### config.mk
export PLATFORM = ihp-sg13g2
export DESIGN_NAME = switch_mcu_ex_branch_resolve
export DESIGN_NICKNAME = d
export VERILOG_FILES = /design/src/rtl/switch_mcu_ex_branch_resolve.sv
export SDC_FILE = /design/constraint.sdc
export NUM_CORES = 1
export LEC_CHECK = 0
export ABC_AREA = 1
export BUFFER_PORTS_ARGS = -buffer_cell sg13g2_buf_2
export CAP_MARGIN = 25
export CELL_PAD_IN_SITES_DETAIL_PLACEMENT = 0
export CELL_PAD_IN_SITES_GLOBAL_PLACEMENT = 1
export CORE_AREA = 22 22 135 138
export CTS_BUF_LIST = sg13g2_buf_2 sg13g2_buf_4 sg13g2_buf_8
export DETAILED_ROUTE_END_ITERATION = 6
export DIE_AREA = 0 0 157 160
export GPL_ROUTABILITY_DRIVEN = 0
export PLACE_DENSITY_LB_ADDON = 0.1
export SYNTH_ARGS = -nofsm -noshare
export SYNTH_HDL_FRONTEND = slang
export SYNTH_SLANG_ARGS = --single-unit
### constraint.sdc
create_clock -name in_clk -period 1.7 [get_ports in_clk]
set_input_delay 0.17 -clock in_clk [delete_from_list [all_inputs] [get_ports in_clk]]
set_output_delay 0.17 -clock in_clk [all_outputs]
set_load 0.05 [all_outputs]
### src/rtl/switch_mcu_ex_branch_resolve.sv
// Execute-stage branch/jump resolver: condition, target, flush code and fetch redirect handshake.
// Optional statistics counters are built in when SWITCH_MCU_BR_STATS_EN is defined.
module switch_mcu_ex_branch_resolve #(
  parameter int PC_W          = 16,
  parameter int DATA_W        = 8,
  parameter int RESOLVE_CYCLE = 3
) (
  input  logic              in_clk,
  input  logic              in_rst,
  input  logic [3:0]        in_cycle_cnt,
  input  logic              in_valid,
  input  logic              in_stall,
  input  logic [2:0]        in_br_op,
  input  logic [DATA_W-1:0] in_opa,
  input  logic [DATA_W-1:0] in_opb,
  input  logic [PC_W-1:0]   in_pc,
  input  logic [7:0]        in_offset,
  input  logic [PC_W-1:0]   in_reg_target,
  input  logic              in_redirect_ack,
`ifdef SWITCH_MCU_BR_STATS_EN
  input  logic              in_stats_clr,
  output logic [15:0]       out_taken_cnt,
  output logic [15:0]       out_flush_cyc_cnt,
`endif
  output logic [1:0]        out_flush,
  output logic              out_redirect_valid,
  output logic [PC_W-1:0]   out_redirect_pc,
  output logic              out_overrun
);

  localparam logic [3:0] RES_CNT   = 4'(RESOLVE_CYCLE);
  localparam logic [3:0] FLUSH_CNT = 4'd4;

  localparam logic [1:0] FLUSH_DISABLE = 2'd0;
  localparam logic [1:0] FLUSH_CYCLE1  = 2'd1;
  localparam logic [1:0] FLUSH_CYCLE2  = 2'd2;

  localparam logic [2:0] OP_BEQ  = 3'b001;
  localparam logic [2:0] OP_BNE  = 3'b010;
  localparam logic [2:0] OP_BLTU = 3'b011;
  localparam logic [2:0] OP_BGEU = 3'b100;
  localparam logic [2:0] OP_JMP  = 3'b101;
  localparam logic [2:0] OP_JR   = 3'b110;

  typedef enum logic {ST_IDLE, ST_REQ} state_t;

  // Saturating 16-bit accumulate used by the statistics counters.
  function automatic logic [15:0] sat_add16(input logic [15:0] acc, input logic [1:0] inc);
    logic [16:0] sum;
    sum = {1'b0, acc} + {15'd0, inc};
    return sum[16] ? 16'hFFFF : sum[15:0];
  endfunction

  logic signed [PC_W-1:0] offset_ext_p0;
  logic [PC_W-1:0]        target_p0;
  logic                   taken_p0;
  logic                   jump_p0;
  logic                   resolve_p0;
  logic                   take_p0;
  logic [1:0]             flush_code_p0;

  state_t                 state_p1;
  state_t                 state_nxt;
  logic                   load_pc;
  logic                   overrun_set;
  logic [1:0]             flush_p1;
  logic [PC_W-1:0]        redir_pc_p1;
  logic                   overrun_p1;

  // Stage p0: combinational resolve of the instruction presented at the resolve phase
  assign offset_ext_p0 = {{(PC_W-8){in_offset[7]}}, in_offset};
  assign resolve_p0    = (in_cycle_cnt == RES_CNT) && in_valid && !in_stall;
  assign take_p0       = resolve_p0 && taken_p0;

  always_comb begin
    taken_p0 = 1'b0;
    jump_p0  = 1'b0;
    case (in_br_op)
      OP_BEQ:  taken_p0 = (in_opa == in_opb);
      OP_BNE:  taken_p0 = (in_opa != in_opb);
      OP_BLTU: taken_p0 = (in_opa <  in_opb);
      OP_BGEU: taken_p0 = (in_opa >= in_opb);
      OP_JMP, OP_JR: begin
        taken_p0 = 1'b1;
        jump_p0  = 1'b1;
      end
      default: taken_p0 = 1'b0;
    endcase
  end

  always_comb begin
    target_p0 = in_pc + PC_W'(1) + offset_ext_p0;
    if (in_br_op == OP_JR)
      target_p0 = in_reg_target;
  end

  always_comb begin
    flush_code_p0 = FLUSH_DISABLE;
    if (taken_p0)
      flush_code_p0 = jump_p0 ? FLUSH_CYCLE1 : FLUSH_CYCLE2;
  end

  // Redirect FSM: a taken resolve while a request is pending replaces the target
  always_comb begin
    state_nxt   = state_p1;
    load_pc     = 1'b0;
    overrun_set = 1'b0;
    case (state_p1)
      ST_IDLE: begin
        if (take_p0) begin
          load_pc   = 1'b1;
          state_nxt = ST_REQ;
        end
      end
      ST_REQ: begin
        if (take_p0) begin
          load_pc     = 1'b1;
          overrun_set = !in_redirect_ack;
        end else if (in_redirect_ack) begin
          state_nxt = ST_IDLE;
        end
      end
      default: state_nxt = ST_IDLE;
    endcase
  end

  // Stage p1: registered flush code, redirect request and sticky overrun
  always_ff @(posedge in_clk or negedge in_rst) begin
    if (!in_rst) begin
      state_p1    <= ST_IDLE;
      flush_p1    <= FLUSH_DISABLE;
      redir_pc_p1 <= '0;
      overrun_p1  <= 1'b0;
    end else begin
      state_p1 <= state_nxt;
      if (resolve_p0)
        flush_p1 <= flush_code_p0;
      else if (in_cycle_cnt == FLUSH_CNT)
        flush_p1 <= FLUSH_DISABLE;
      if (load_pc)
        redir_pc_p1 <= target_p0;
      if (overrun_set)
        overrun_p1 <= 1'b1;
    end
  end

  assign out_flush          = flush_p1;
  assign out_redirect_valid = (state_p1 == ST_REQ);
  assign out_redirect_pc    = redir_pc_p1;
  assign out_overrun        = overrun_p1;

`ifdef SWITCH_MCU_BR_STATS_EN
  logic [15:0] taken_cnt_p1;
  logic [15:0] flush_cyc_cnt_p1;

  // Clear wins over a same-edge increment
  always_ff @(posedge in_clk or negedge in_rst) begin
    if (!in_rst) begin
      taken_cnt_p1     <= '0;
      flush_cyc_cnt_p1 <= '0;
    end else if (in_stats_clr) begin
      taken_cnt_p1     <= '0;
      flush_cyc_cnt_p1 <= '0;
    end else if (take_p0) begin
      taken_cnt_p1     <= sat_add16(taken_cnt_p1, 2'd1);
      flush_cyc_cnt_p1 <= sat_add16(flush_cyc_cnt_p1, flush_code_p0);
    end
  end

  assign out_taken_cnt     = taken_cnt_p1;
  assign out_flush_cyc_cnt = flush_cyc_cnt_p1;
`endif

endmodule

==> results of run 1 <==
state kept, by name, indices dropped and copies added (netlist names):
register / count
out_redirect_pc: 16
out_flush: 2
out_overrun: 1
out_redirect_valid: 1
metal layers:
layer / up-vias / share of wire [%] / global-route usage, %
Metal3: 14 / 46 / 7.86
Metal1: 1062 / - / -
Metal2: 795 / 53 / 10.8
Metal4: 0 / 1.0 / 0
Metal5: - / 0 / 0
timing repair:
| action | in CTS | in global routing |
|---|---|---|
| hold endpoints to repair | 0 | 0 |
| gates resized for setup | 0 | 1 |
| endpoints found under the setup margin | 0 | 3 |
| setup buffers | 0 | 1 |
synthesized netlist by cell type:
master / n / area share, %
nand2b_1: 12 / 3.5
o21ai_1: 26 / 7.6
or2_1: 1 / 0.29
xor2_1: 7 / 3.3
buf_4: 2 / 0.93
nor4_1: 2 / 0.70
a21o_1: 8 / 3.3
buf_1: 1 / 0.23
a21oi_1: 18 / 5.2
nand4_1: 5 / 1.7
nand2_1: 40 / 9.3
nand3_1: 15 / 4.4
dfrbpq_1: 20 / 31
buf_8: 4 / 3.0
inv_1: 29 / 5.1
xnor2_1: 9 / 4.2
nor2_2: 2 / 0.70
nand2_2: 8 / 2.8
nor2_1: 18 / 4.2
nand2b_2: 1 / 0.47
a21oi_2: 1 / 0.47
nand3b_1: 4 / 1.6
nor2b_1: 5 / 1.5
and2_1: 1 / 0.29
a22oi_1: 9 / 3.1
nor3_1: 3 / 0.87
worst max-delay path, cell delays in order:
cell,delay [ns]
buf_2,0.06
nor2_2,0.04
o21ai_1,0.11
nand2_1,0.08
nand2_2,0.04
nand2_2,0.05
nand3_1,0.05
nand3_1,0.14
nand2_1,0.08
nand2b_2,0.06
a21oi_2,0.09
nand3_1,0.11
nand2b_1,0.11
nand3_1,0.06
nand2_1,0.06
nand2_1,0.05
nand2_1,0.05
nand2_1,0.04
nor2_1,0.04
o21ai_1,0.07
cell type report:
type                    count  area, µm²
flip-flops and latches     20        980
fillers                   921       8730
repair buffers            109        991
multi-input cells         195       1860
inverters                  29        158
clock buffers               5       72.6
power breakdown:
group | internal, mW | switching [mW]
clock network | 0.108 | 0.115
logic | 0.172 | 0.273
registers | 0.714 | 0.0199
total | 0.995 | 0.408
worst min path at each step:
stage,from,to,slack (ns),cells past startpoint
after global routing,in_reg_target[6],out_redirect_pc[6]$_DFFE_PN0P_,0.17,3
after global placement,out_overrun$_DFFE_PN0P_,out_overrun$_DFFE_PN0P_,0.27,1
after detailed placement,out_overrun$_DFFE_PN0P_,out_overrun$_DFFE_PN0P_,0.27,1
after floorplan,in_rst,out_flush[0]$_DFFE_PN0P_,0.27,0
after CTS,in_reg_target[9],out_redirect_pc[9]$_DFFE_PN0P_,0.17,3
final,in_reg_target[9],out_redirect_pc[9]$_DFFE_PN0P_,0.18,3
logic make-up (layout without fill, tap and decap cells):
logic type / after synthesis / after routing / synth area share (%)
DFF: 20 / 20 / 31.4
xor gates and xnor gates: 16 / 16 / 7.44
AOI/OAI and AO/OA: 62 / 62 / 19.6
buffers and inverters: 36 / 143 / 9.25
and+or+nand+nor: 117 / 117 / 32.3
==> summary.md, run 1 <==
| Metric | Value |
|---|---|
| Fin. Hold Viols | `0` |
| Min Clock Period, post-route | `1.50 ns` |
| WL Metal3 | `3910 µm` |
| RR Endpoint | `out_overrun$_DFFE_PN0P_` |
| Worst R2R Path Depth | `2` |
| Crit path DAT | `1.57 ns` |
| Initial antenna violation count | `0` |
| Max Root-Sink Buffers | `2` |
| Reg2reg setup slack | `1.26 ns` |
| Pwr dens | `345 mW/mm²` |
| CTS tree | `done` |
| H-tree levels | `2` |
| Core ar. | `0.0128 mm²` |
| Seq/Total Area, Yosys | `31.4%` |
| Worst setup SP type | `input port` |
| First drt pass iteration count | `4` |
| Final worst-path cycle share | `88.4%` |
| Worst EP required | `1.76 ns` |
| TritonCTS Buffers | `5` |
| Critical path class | `input port to flop` |
| GR Overflow Total | `0` |
| Most common cell after layout, fill and taps aside | `buf_2` |
| FF-to-FF Start | `out_redirect_valid$_DFF_PN0_` |
| Total chip power | `1.40 mW` |
| Worst min path class | `input port to flop` |
| Share of cells above drive strength 1 | `30.4%` |
| Post-DR vias/cell | `5.23` |
| Clk_skew | `0.0000254 ns` |
| Total negative slack | `0 ns` |
| Ant diodes | `0` |
| First-pass GRT wire length | `12800 µm` |
| Post-cts hold buffer count | `0` |
| Routed WL | `8480 µm` |
| CP endpoint kind | `flop` |
| Clock sinks | `20` |
| Vias in the first global route | `2021` |
| Crit Path Max Fanout | `3` |
| Final Cell Area | `0.00406 mm²` |
| Syn Nets | `319` |
| Post-Synthesis Cell Area | `0.00312 mm²` |
| Flops & latches, synth | `20` |
| Placed inst area | `0.00397 mm²` |
| Largest net degree at the start of global routing | `9` |
| PnR worst setup slack | `0.197 ns` |
| IO Count | `88` |
| Cell variety after synth | `26` |
| Syn_area_per_cell | `12.4 µm²` |
| Critical path launch point | `in_pc[1]` |
| Layout Cells excl Fill | `358` |
| Placed insts | `352` |
| Ys Warns | `1` |
| Worst slew pin tran | `0.290 ns` |
| Max-fanout violation count | `0` |
| Rel. slew slack | `88.4%` |
| Core Util, Final | `31.8%` |
| Starting DRT DRC Count | `64` |
| # rows | `30` |
| Starting Density | `24.4%` |
| Die Height | `160 µm` |
| Drt drc | `0` |
| Total number of vias | `1871` |
| Max-cap violations | `0` |
| Die Footprint | `0.0251 mm²` |
| Final slew viol count | `0` |
| Final Net Count | `428` |
| Clock-pin slew on the worst setup and hold paths | `0.05 ns` |
| Placement Setup Slack | `-0.0193 ns` |
| Global Route Usage Sum | `4.59%` |
| Cells after synthesis | `251` |
| Final setup viols | `0` |
| Wire length on Metal2 | `4480 µm` |
| RSZ-0062 raised after global routing | `no` |
| Port bufs | `87` |
| Peak VDD IR | `3.83 mV` |
| Leak pwr | `556 nW` |
| Commonest cells after routing, fill and taps aside | `88 x buf_2, 40 x nand2_1, 29 x inv_1` |
| Die Wd | `157 µm` |
| Clock Root Buffer | `buf_4` |
| Antenna Nets Post-Route | `0` |
| Min Hold Slack | `0.181 ns` |
| Syn-to-layout area delta | `30.2%` |
| Wire length per cell | `23.7 µm` |
| Metal4 routed WL | `87 µm` |
| HPWL after detailed placement | `7340 µm` |
| Tapcells | `0` |
| CP Capture Point | `out_redirect_pc[14]$_DFFE_PN0P_` |
| Fmax | `0.665 GHz` |
| Worst-Skew Late Latency | `0.19 ns` |
| Status | `completed` |
No activity file was read; power rests on OpenSTA's default activity.
==> run 2: changes to the inputs <==
--- a/config.mk
+++ b/config.mk
@@ -6,7 +6,6 @@
 export NUM_CORES = 1
 export LEC_CHECK = 0
 export ABC_AREA = 1
-export BUFFER_PORTS_ARGS = -buffer_cell sg13g2_buf_2
 export CAP_MARGIN = 25
 export CELL_PAD_IN_SITES_DETAIL_PLACEMENT = 0
 export CELL_PAD_IN_SITES_GLOBAL_PLACEMENT = 1
@@ -14,8 +13,10 @@
 export CTS_BUF_LIST = sg13g2_buf_2 sg13g2_buf_4 sg13g2_buf_8
 export DETAILED_ROUTE_END_ITERATION = 6
 export DIE_AREA = 0 0 157 160
+export DONT_BUFFER_PORTS = 1
 export GPL_ROUTABILITY_DRIVEN = 0
-export PLACE_DENSITY_LB_ADDON = 0.1
+export PLACE_DENSITY_LB_ADDON = 0.12
+export SLEW_MARGIN = 20
 export SYNTH_ARGS = -nofsm -noshare
 export SYNTH_HDL_FRONTEND = slang
 export SYNTH_SLANG_ARGS = --single-unit
==> summary.md, run 2 (synthesis results as in run 1) <==
| Metric | Value |
|---|---|
| Largest register FFs | `16 (unchanged)` |
| FF-to-FF Start | `out_redirect_valid$_DFF_PN0_` |
| CTS tree | `done` |
| Slowest stage delay, CP | `0.15 ns (about the same)` |
| Worst min path class | `input port to async pin` |
| Rel. slew slack | `89.0% (+0.55 points)` |
| Commonest cells after routing, fill and taps aside | `40 x nand2_1, 29 x inv_1, 26 x o21ai_1` |
| Most common cell after layout, fill and taps aside | `nand2_1` |
| Die Height | `160 µm (unchanged)` |
| Largest net degree at the start of global routing | `21 (+12)` |
| Clock-pin slew on the worst setup and hold paths | `0.04 ns (about the same)` |
| Starting DRT DRC Count | `45 (-30%)` |
| Clock Power Share | `17.3% (+1.3 points)` |
| Post-DR vias/cell | `5.74 (+9.8%)` |
| Worst setup SP type | `input port` |
| Final setup viols | `0 (unchanged)` |
| Initial antenna violation count | `0 (unchanged)` |
| Clock Root Buffer | `buf_4` |
| Crit path DAT | `1.53 ns (-0.04 ns)` |
| Placement Setup Slack | `0.0116 ns (+0.0308 ns)` |
| Critical path launch point | `in_pc[0]` |
| Min Hold Slack | `0.0793 ns (-0.101 ns)` |
| Fin. Hold Viols | `0 (unchanged)` |
| Comb pwr share | `15.3% (-16 points)` |
| Pwr dens | `403 mW/mm² (+17%)` |
| Clk_skew | `0.00269 ns (+0.00267 ns)` |
| First-pass GRT wire length | `11800 µm (-7.4%)` |
| Wire length per cell | `30.5 µm (+29%)` |
| Min Clock Period, post-route | `1.46 ns (-0.0389 ns)` |
| Total number of vias | `1498 (-20%)` |
| Worst slew pin tran | `0.277 ns (-0.0138 ns)` |
| Worst R2R Path Depth | `2 (unchanged)` |
| TritonCTS Buffers | `5 (unchanged)` |
| Tapcells | `0 (unchanged)` |
| Status | `completed` |
| Leak pwr | `604 nW (+8.7%)` |
| Worst EP required | `1.77 ns (about the same)` |
| Post-CTS sizing | `0 (unchanged)` |
| Final Net Count | `331 (-23%)` |
| Vias in the first global route | `1605 (-21%)` |
| Switching share of power | `28.3% (-0.74 points)` |
| RSZ-0062 raised after global routing | `no` |
| Antenna Nets Post-Route | `0 (unchanged)` |
| Multi-input gate area | `0.00185 mm² (-0.58%)` |
| Critical path cell sequence | `nor2_2, o21ai_1, nand2_1, nand2_2, nand2_2, nand3_1, nand3_1, nand2_2, nand4_1, nand2_2, nand2_2, nand2_2, nand3_1, nand2_2, nand3_1, nand2_1, nand2_1, nand3_1, nand2_1, nand2_1` |
| # rows | `30 (unchanged)` |
| Global Route Usage Sum | `4.37% (-0.22 points)` |
| Layout Cells excl Fill | `261 (-27%)` |
| Routed WL | `7950 µm (-6.2%)` |
| IO Count | `88 (unchanged)` |
| Final worst-path cycle share | `86.1% (-2.3 points)` |
| Post-cts hold buffer count | `0 (unchanged)` |
| Max-fanout violation count | `0 (unchanged)` |
| Clock sinks | `20 (unchanged)` |
| Placed insts | `256 (-27%)` |
| Core Util, Final | `24.8% (-7.0 points)` |
| Post-CTS Setup Repair Bufs | `0 (unchanged)` |
| GR Overflow Total | `0 (unchanged)` |
| Metal4 routed WL | `55 µm (-37%)` |
| Die Footprint | `0.0251 mm² (unchanged)` |
| Syn-to-layout area delta | `1.74%` |
| H-tree levels | `2 (unchanged)` |
| Fmax | `0.683 GHz (+2.7%)` |
| First drt pass iteration count | `4 (unchanged)` |
| Sequential cell area | `980 µm² (unchanged)` |
| Max-cap violations | `0 (unchanged)` |
| Reg power frac | `67.4% (+15 points)` |
| Critical path class | `input port to flop` |
| Worst-Skew Late Latency | `0.19 ns (about the same)` |
| PnR worst setup slack | `0.236 ns (+0.0389 ns)` |
| Die Wd | `157 µm (unchanged)` |
| Filler instances | `932 (+1.2%)` |
| Drt drc | `0 (unchanged)` |
| Starting Density | `24.4% (unchanged)` |
| Peak VDD IR | `3.72 mV (-2.9%)` |
| Port bufs | `0 (-100%)` |
| Ant diodes | `0 (unchanged)` |
| Total negative slack | `0 ns (unchanged)` |
| Core ar. | `0.0128 mm² (unchanged)` |
| Psw | `0.363 mW (-11%)` |
| Cell Int Power | `0.917 mW (-7.8%)` |
| Wire length on Metal2 | `4380 µm (-2.2%)` |
| WL Metal3 | `3520 µm (-10%)` |
| Final slew viol count | `0 (unchanged)` |
| Most numerous cell on the critical path | `nand2_2` |
| CP endpoint kind | `flop` |
| Share of cells above drive strength 1 | `7.66% (-23 points)` |
| HPWL after detailed placement | `6890 µm (-6.1%)` |
| Crit-path slowest cell | `nand3_1` |
| Crit Path Max Fanout | `3 (unchanged)` |
| Max Root-Sink Buffers | `2 (unchanged)` |
run 2: cell type report:
| cell class | instances | area share (%) |
|---|---|---|
| clock buffers | 5 | 2.29 |
| inverters | 29 | 4.97 |
| multi-input cells | 195 | 58.3 |
| flip-flops and latches | 20 | 30.9 |
| repair buffers | 12 | 3.54 |
run 2: power by group through the flow:
stage / Combinational, mW / Sequential, mW / Clock [mW]
after global routing: 0.225 / 0.871 / 0.257
after detailed placement: 0.199 / 0.874 / 0
after floorplan: 0.175 / 0.853 / 0
after global placement: 0.198 / 0.875 / 0
final: 0.196 / 0.863 / 0.222
after CTS: 0.198 / 0.867 / 0.239
run 2: path summary, 6_finish.rpt:
check / endpoint / slack [ns]
worst max-delay path: out_redirect_pc[15]$_DFFE_PN0P_ / 0.24
worst max register to register: out_overrun$_DFFE_PN0P_ / 1.05
worst min register to register: out_overrun$_DFFE_PN0P_ / 0.45
max in group asynchronous: out_redirect_pc[11]$_DFFE_PN0P_ / 1.59
min in group in_clk: out_redirect_pc[8]$_DFFE_PN0P_ / 0.12
worst min-delay path: out_flush[0]$_DFFE_PN0P_ / 0.08
run 2: worst max-delay path: cells and delay by family:
kind,cells,cell delay [ns]
and+or+nand+nor,19,1.24
AOI/OAI and AO/OA,1,0.11
run 2: through the flow:
step	cell area [µm²]	total power, mW
final	3180	1.28
after global routing	3180	1.35
after CTS	3180	1.30
after detailed placement	3100	1.07
after global placement	3100	1.07
after floorplan	3120	1.03
run 2: layer usage:
| layer | part of all wire [%] | GRT usage, % | vias to the layer above |
|---|---|---|---|
| Metal5 | 0 | 0 | - |
| Metal4 | 0.69 | 0 | 0 |
| Metal3 | 44 | 7.11 | 9 |
| Metal2 | 55 | 10.7 | 624 |
| Metal1 | - | - | 865 |
==> run 3: changes to the inputs <==
--- a/config.mk
+++ b/config.mk
@@ -5,14 +5,13 @@
 export SDC_FILE = /design/constraint.sdc
 export NUM_CORES = 1
 export LEC_CHECK = 0
-export ABC_AREA = 1
 export CAP_MARGIN = 25
 export CELL_PAD_IN_SITES_DETAIL_PLACEMENT = 0
 export CELL_PAD_IN_SITES_GLOBAL_PLACEMENT = 1
-export CORE_AREA = 22 22 135 138
+export CORE_AREA = 22 22 138 141
 export CTS_BUF_LIST = sg13g2_buf_2 sg13g2_buf_4 sg13g2_buf_8
 export DETAILED_ROUTE_END_ITERATION = 6
-export DIE_AREA = 0 0 157 160
+export DIE_AREA = 0 0 160 163
 export DONT_BUFFER_PORTS = 1
 export GPL_ROUTABILITY_DRIVEN = 0
 export PLACE_DENSITY_LB_ADDON = 0.12
==> summary.md, run 3 <==
| Metric | Value |
|---|---|
| FF-to-FF Start | `out_redirect_pc[15]$_DFFE_PN0P_` |
| Fin. Hold Viols | `0 (unchanged)` |
| CP Capture Point | `out_redirect_pc[8]$_DFFE_PN0P_` |
| Post-CTS Setup Repair Bufs | `0 (unchanged)` |
| Max Root-Sink Buffers | `2 (unchanged)` |
| Rel. slew slack | `89.1% (+0.17 points)` |
| Global Route Usage Sum | `4.38% (+0.0091 points)` |
| Seq/Total Area, Yosys | `30.2% (-1.2 points)` |
| Synth Flop Type | `dfrbpq_1` |
| Total negative slack | `0 ns (unchanged)` |
| Tapcells | `0 (unchanged)` |
| XOR/XNOR Fraction of Synth Area | `11.2% (+3.7 points)` |
| Min Clock Period, post-route | `1.44 ns (-0.0191 ns)` |
| Cells after synthesis | `245 (-2.4%)` |
| CP endpoint kind | `flop` |
| Total number of vias | `1632 (+8.9%)` |
| Most common cell after layout, fill and taps aside | `nand2_1` |
| Simple-gate portion of the synthesized area | `31.9% (-0.39 points)` |
| Worst-Skew Late Latency | `0.18 ns (about the same)` |
| Die Footprint | `0.0261 mm² (+3.8%)` |
| Compound-Gate Fraction of Synth Area | `16.5% (-3.2 points)` |
| Status | `completed` |
| Multiplexer share of the synthesized area | `6.20% (+6.2 points)` |
| Final slew viol count | `0 (unchanged)` |
| Slowest stage delay, CP | `0.21 ns (+0.06 ns)` |
| Post-synth top area cell | `dfrbpq_1` |
| Crit-path slowest cell | `or3_1` |
| Starting DRT DRC Count | `45 (unchanged)` |
| Syn Nets | `313 (-1.9%)` |
| Critical path's top delay family | `simple AND/OR/NAND/NOR gates` |
| Largest register FFs | `16 (unchanged)` |
| Port bufs | `0 (unchanged)` |
| Core ar. | `0.0136 mm² (+6.0%)` |
| Worst R2R Path Depth | `2 (unchanged)` |
| First-pass GRT wire length | `12300 µm (+4.3%)` |
| Placed insts | `250 (-2.3%)` |
| Final Cell Area | `0.00335 mm² (+5.5%)` |
| Post-Synthesis Cell Area | `0.00325 mm² (+4.1%)` |
| Ant diodes | `0 (unchanged)` |
| Post-cts hold buffer count | `0 (unchanged)` |
| IO Count | `88 (unchanged)` |
| First drt pass iteration count | `4 (unchanged)` |
| Crit Path Max Fanout | `5 (+2)` |
| Syn_area_per_cell | `13.3 µm² (+6.7%)` |
| Final Net Count | `325 (-1.8%)` |
| HPWL after detailed placement | `7440 µm (+8.0%)` |
| Largest net degree at the start of global routing | `21 (unchanged)` |
| Vias in the first global route | `1732 (+7.9%)` |
| Clock-pin slew on the worst setup and hold paths | `0.04 ns (about the same)` |
| TritonCTS Buffers | `5 (unchanged)` |
| Starting Density | `24.0% (-0.42 points)` |
| Ys Warns | `1 (unchanged)` |
| Syn-to-layout area delta | `3.07%` |
| Post-CTS sizing | `0 (unchanged)` |
| Fmax | `0.692 GHz (+1.3%)` |
| Wire length per cell | `33.4 µm (+9.5%)` |
| Die Height | `163 µm (+1.9%)` |
| Clock sinks | `20 (unchanged)` |
| Post-DR vias/cell | `6.40 (+12%)` |
| Clock Root Buffer | `buf_4` |
| Core Util, Final | `24.7% (-0.11 points)` |
| Critical path class | `input port to flop` |
| Top area cells in the synthesized netlist | `dfrbpq_1 30%, o21ai_1 7.3%, nand2_1 7.1%` |
| Pwr dens | `396 mW/mm² (-1.9%)` |
| Max-cap violations | `0 (unchanged)` |
| Routed WL | `8510 µm (+7.0%)` |
| Crit path DAT | `1.51 ns (-0.02 ns)` |
| Top-area cell type share of the netlist area | `30.2% (-1.2 points)` |
| Clk_skew | `0.0000155 ns (-0.00268 ns)` |
| Reg2reg setup slack | `1.01 ns (-0.04 ns)` |
| Critical path cell sequence | `or2_2, a221oi_1, or2_2, a221oi_1, or3_1, nand2_1, mux2_2, xor2_1, o21ai_1` |
| Most numerous cell in the Yosys netlist | `nand2_1` |
| RR Endpoint | `out_redirect_pc[15]$_DFFE_PN0P_` |
| Critical path launch point | `in_pc[0]` |
| Commonest cells post-synth | `32 x nand2_1, 26 x o21ai_1, 20 x dfrbpq_1` |
| Die Wd | `160 µm (+1.9%)` |
| # rows | `31 (+3.3%)` |
| Total chip power | `1.32 mW (+3.5%)` |
| Final worst-path cycle share | `85.0% (-1.1 points)` |
| Max-fanout violation count | `0 (unchanged)` |
| RSZ-0062 raised after global routing | `no` |
| Filler instances | `982 (+5.4%)` |
| Layout Cells excl Fill | `255 (-2.3%)` |
| Worst slew pin tran | `0.272 ns (-0.00426 ns)` |
| Min Hold Slack | `0.0784 ns (-0.000845 ns)` |
| Drt drc | `0 (unchanged)` |
| Leak pwr | `640 nW (+6.0%)` |
| Final setup viols | `0 (unchanged)` |
| GR Overflow Total | `0 (unchanged)` |
| Commonest cells after routing, fill and taps aside | `32 x nand2_1, 26 x o21ai_1, 20 x dfrbpq_1` |
| CP Depth | `9 (-55%)` |
| CTS tree | `done` |
| WP buf/inv | `0 (unchanged)` |
| Antenna Nets Post-Route | `0 (unchanged)` |
| Share of cells above drive strength 1 | `4.31% (-3.3 points)` |
| Placed inst area | `0.00328 mm² (+5.6%)` |
| H-tree levels | `2 (unchanged)` |
| Initial antenna violation count | `0 (unchanged)` |
| Worst EP required | `1.76 ns (about the same)` |
| Cell variety after synth | `31 (+19%)` |
| Flops & latches, synth | `20 (unchanged)` |
| Worst setup SP type | `input port` |
| PnR worst setup slack | `0.255 ns (+0.0191 ns)` |
| Peak VDD IR | `2.12 mV (-43%)` |
| Combinational family with the most area after synthesis | `simple AND/OR/NAND/NOR gates` |
| Worst min path class | `input port to async pin` |
| Placement Setup Slack | `0.0331 ns (+0.0215 ns)` |
run 3: cell types whose count changed after synthesis, moves of 8 or more:
cell / before / now
nand2_2: 8 / 0
mux2_1: 0 / 10
and2_1: 1 / 12
nand3_1: 15 / 7
inv_1: 29 / 13
nand2_1: 40 / 32
run 3: routing by layer:
layer	GRT usage, %	vias to the layer above	routed length, µm
Metal1	-	880	-
Metal2	9.95	742	4340
Metal3	7.81	10	4160
Metal4	0	0	14
Metal5	0	-	0
run 3: worst register-to-register path: cells and delay by family (launching register included):
kind	cells	stage delay [ns]
flops	1	0.30
mux	1	0.18
compound gates	1	0.11
run 3: power by group:
| part | switching (mW) | total, mW | internal [mW] |
|---|---|---|---|
| clock | 0.108 | 0.217 | 0.108 |
| sequential | 0.170 | 0.902 | 0.732 |
| combinational | 0.0978 | 0.206 | 0.108 |
run 3: area by class of cell:
type                       count  area (µm²)  area share (%)
sequential                    20         980            29.3
inverter                      13        70.8            2.11
timing repair buffer          12        90.7            2.71
clock buffer                   5        72.6            2.17
multi-input combinational    205        2140            63.8
run 3: logic make-up after synthesis:
kind of cell / count (synthesis)
multiplexers: 11
buffers and inverters: 20
XOR/XNOR: 25
AO/OA/AOI/OAI: 54
flip-flops: 20
AND/OR/NAND/NOR: 115
run 3: worst min path at each step:
stage                                 endpoint    from
2_1_floorplan         out_flush[0]$_DFFE_PN0P_  in_rst
3_3_place_gp   out_redirect_pc[11]$_DFFE_PN0P_  in_rst
3_5_place_dp   out_redirect_pc[11]$_DFFE_PN0P_  in_rst
4_1_cts        out_redirect_pc[11]$_DFFE_PN0P_  in_rst
5_1_grt        out_redirect_pc[11]$_DFFE_PN0P_  in_rst
6_report       out_redirect_pc[11]$_DFFE_PN0P_  in_rst
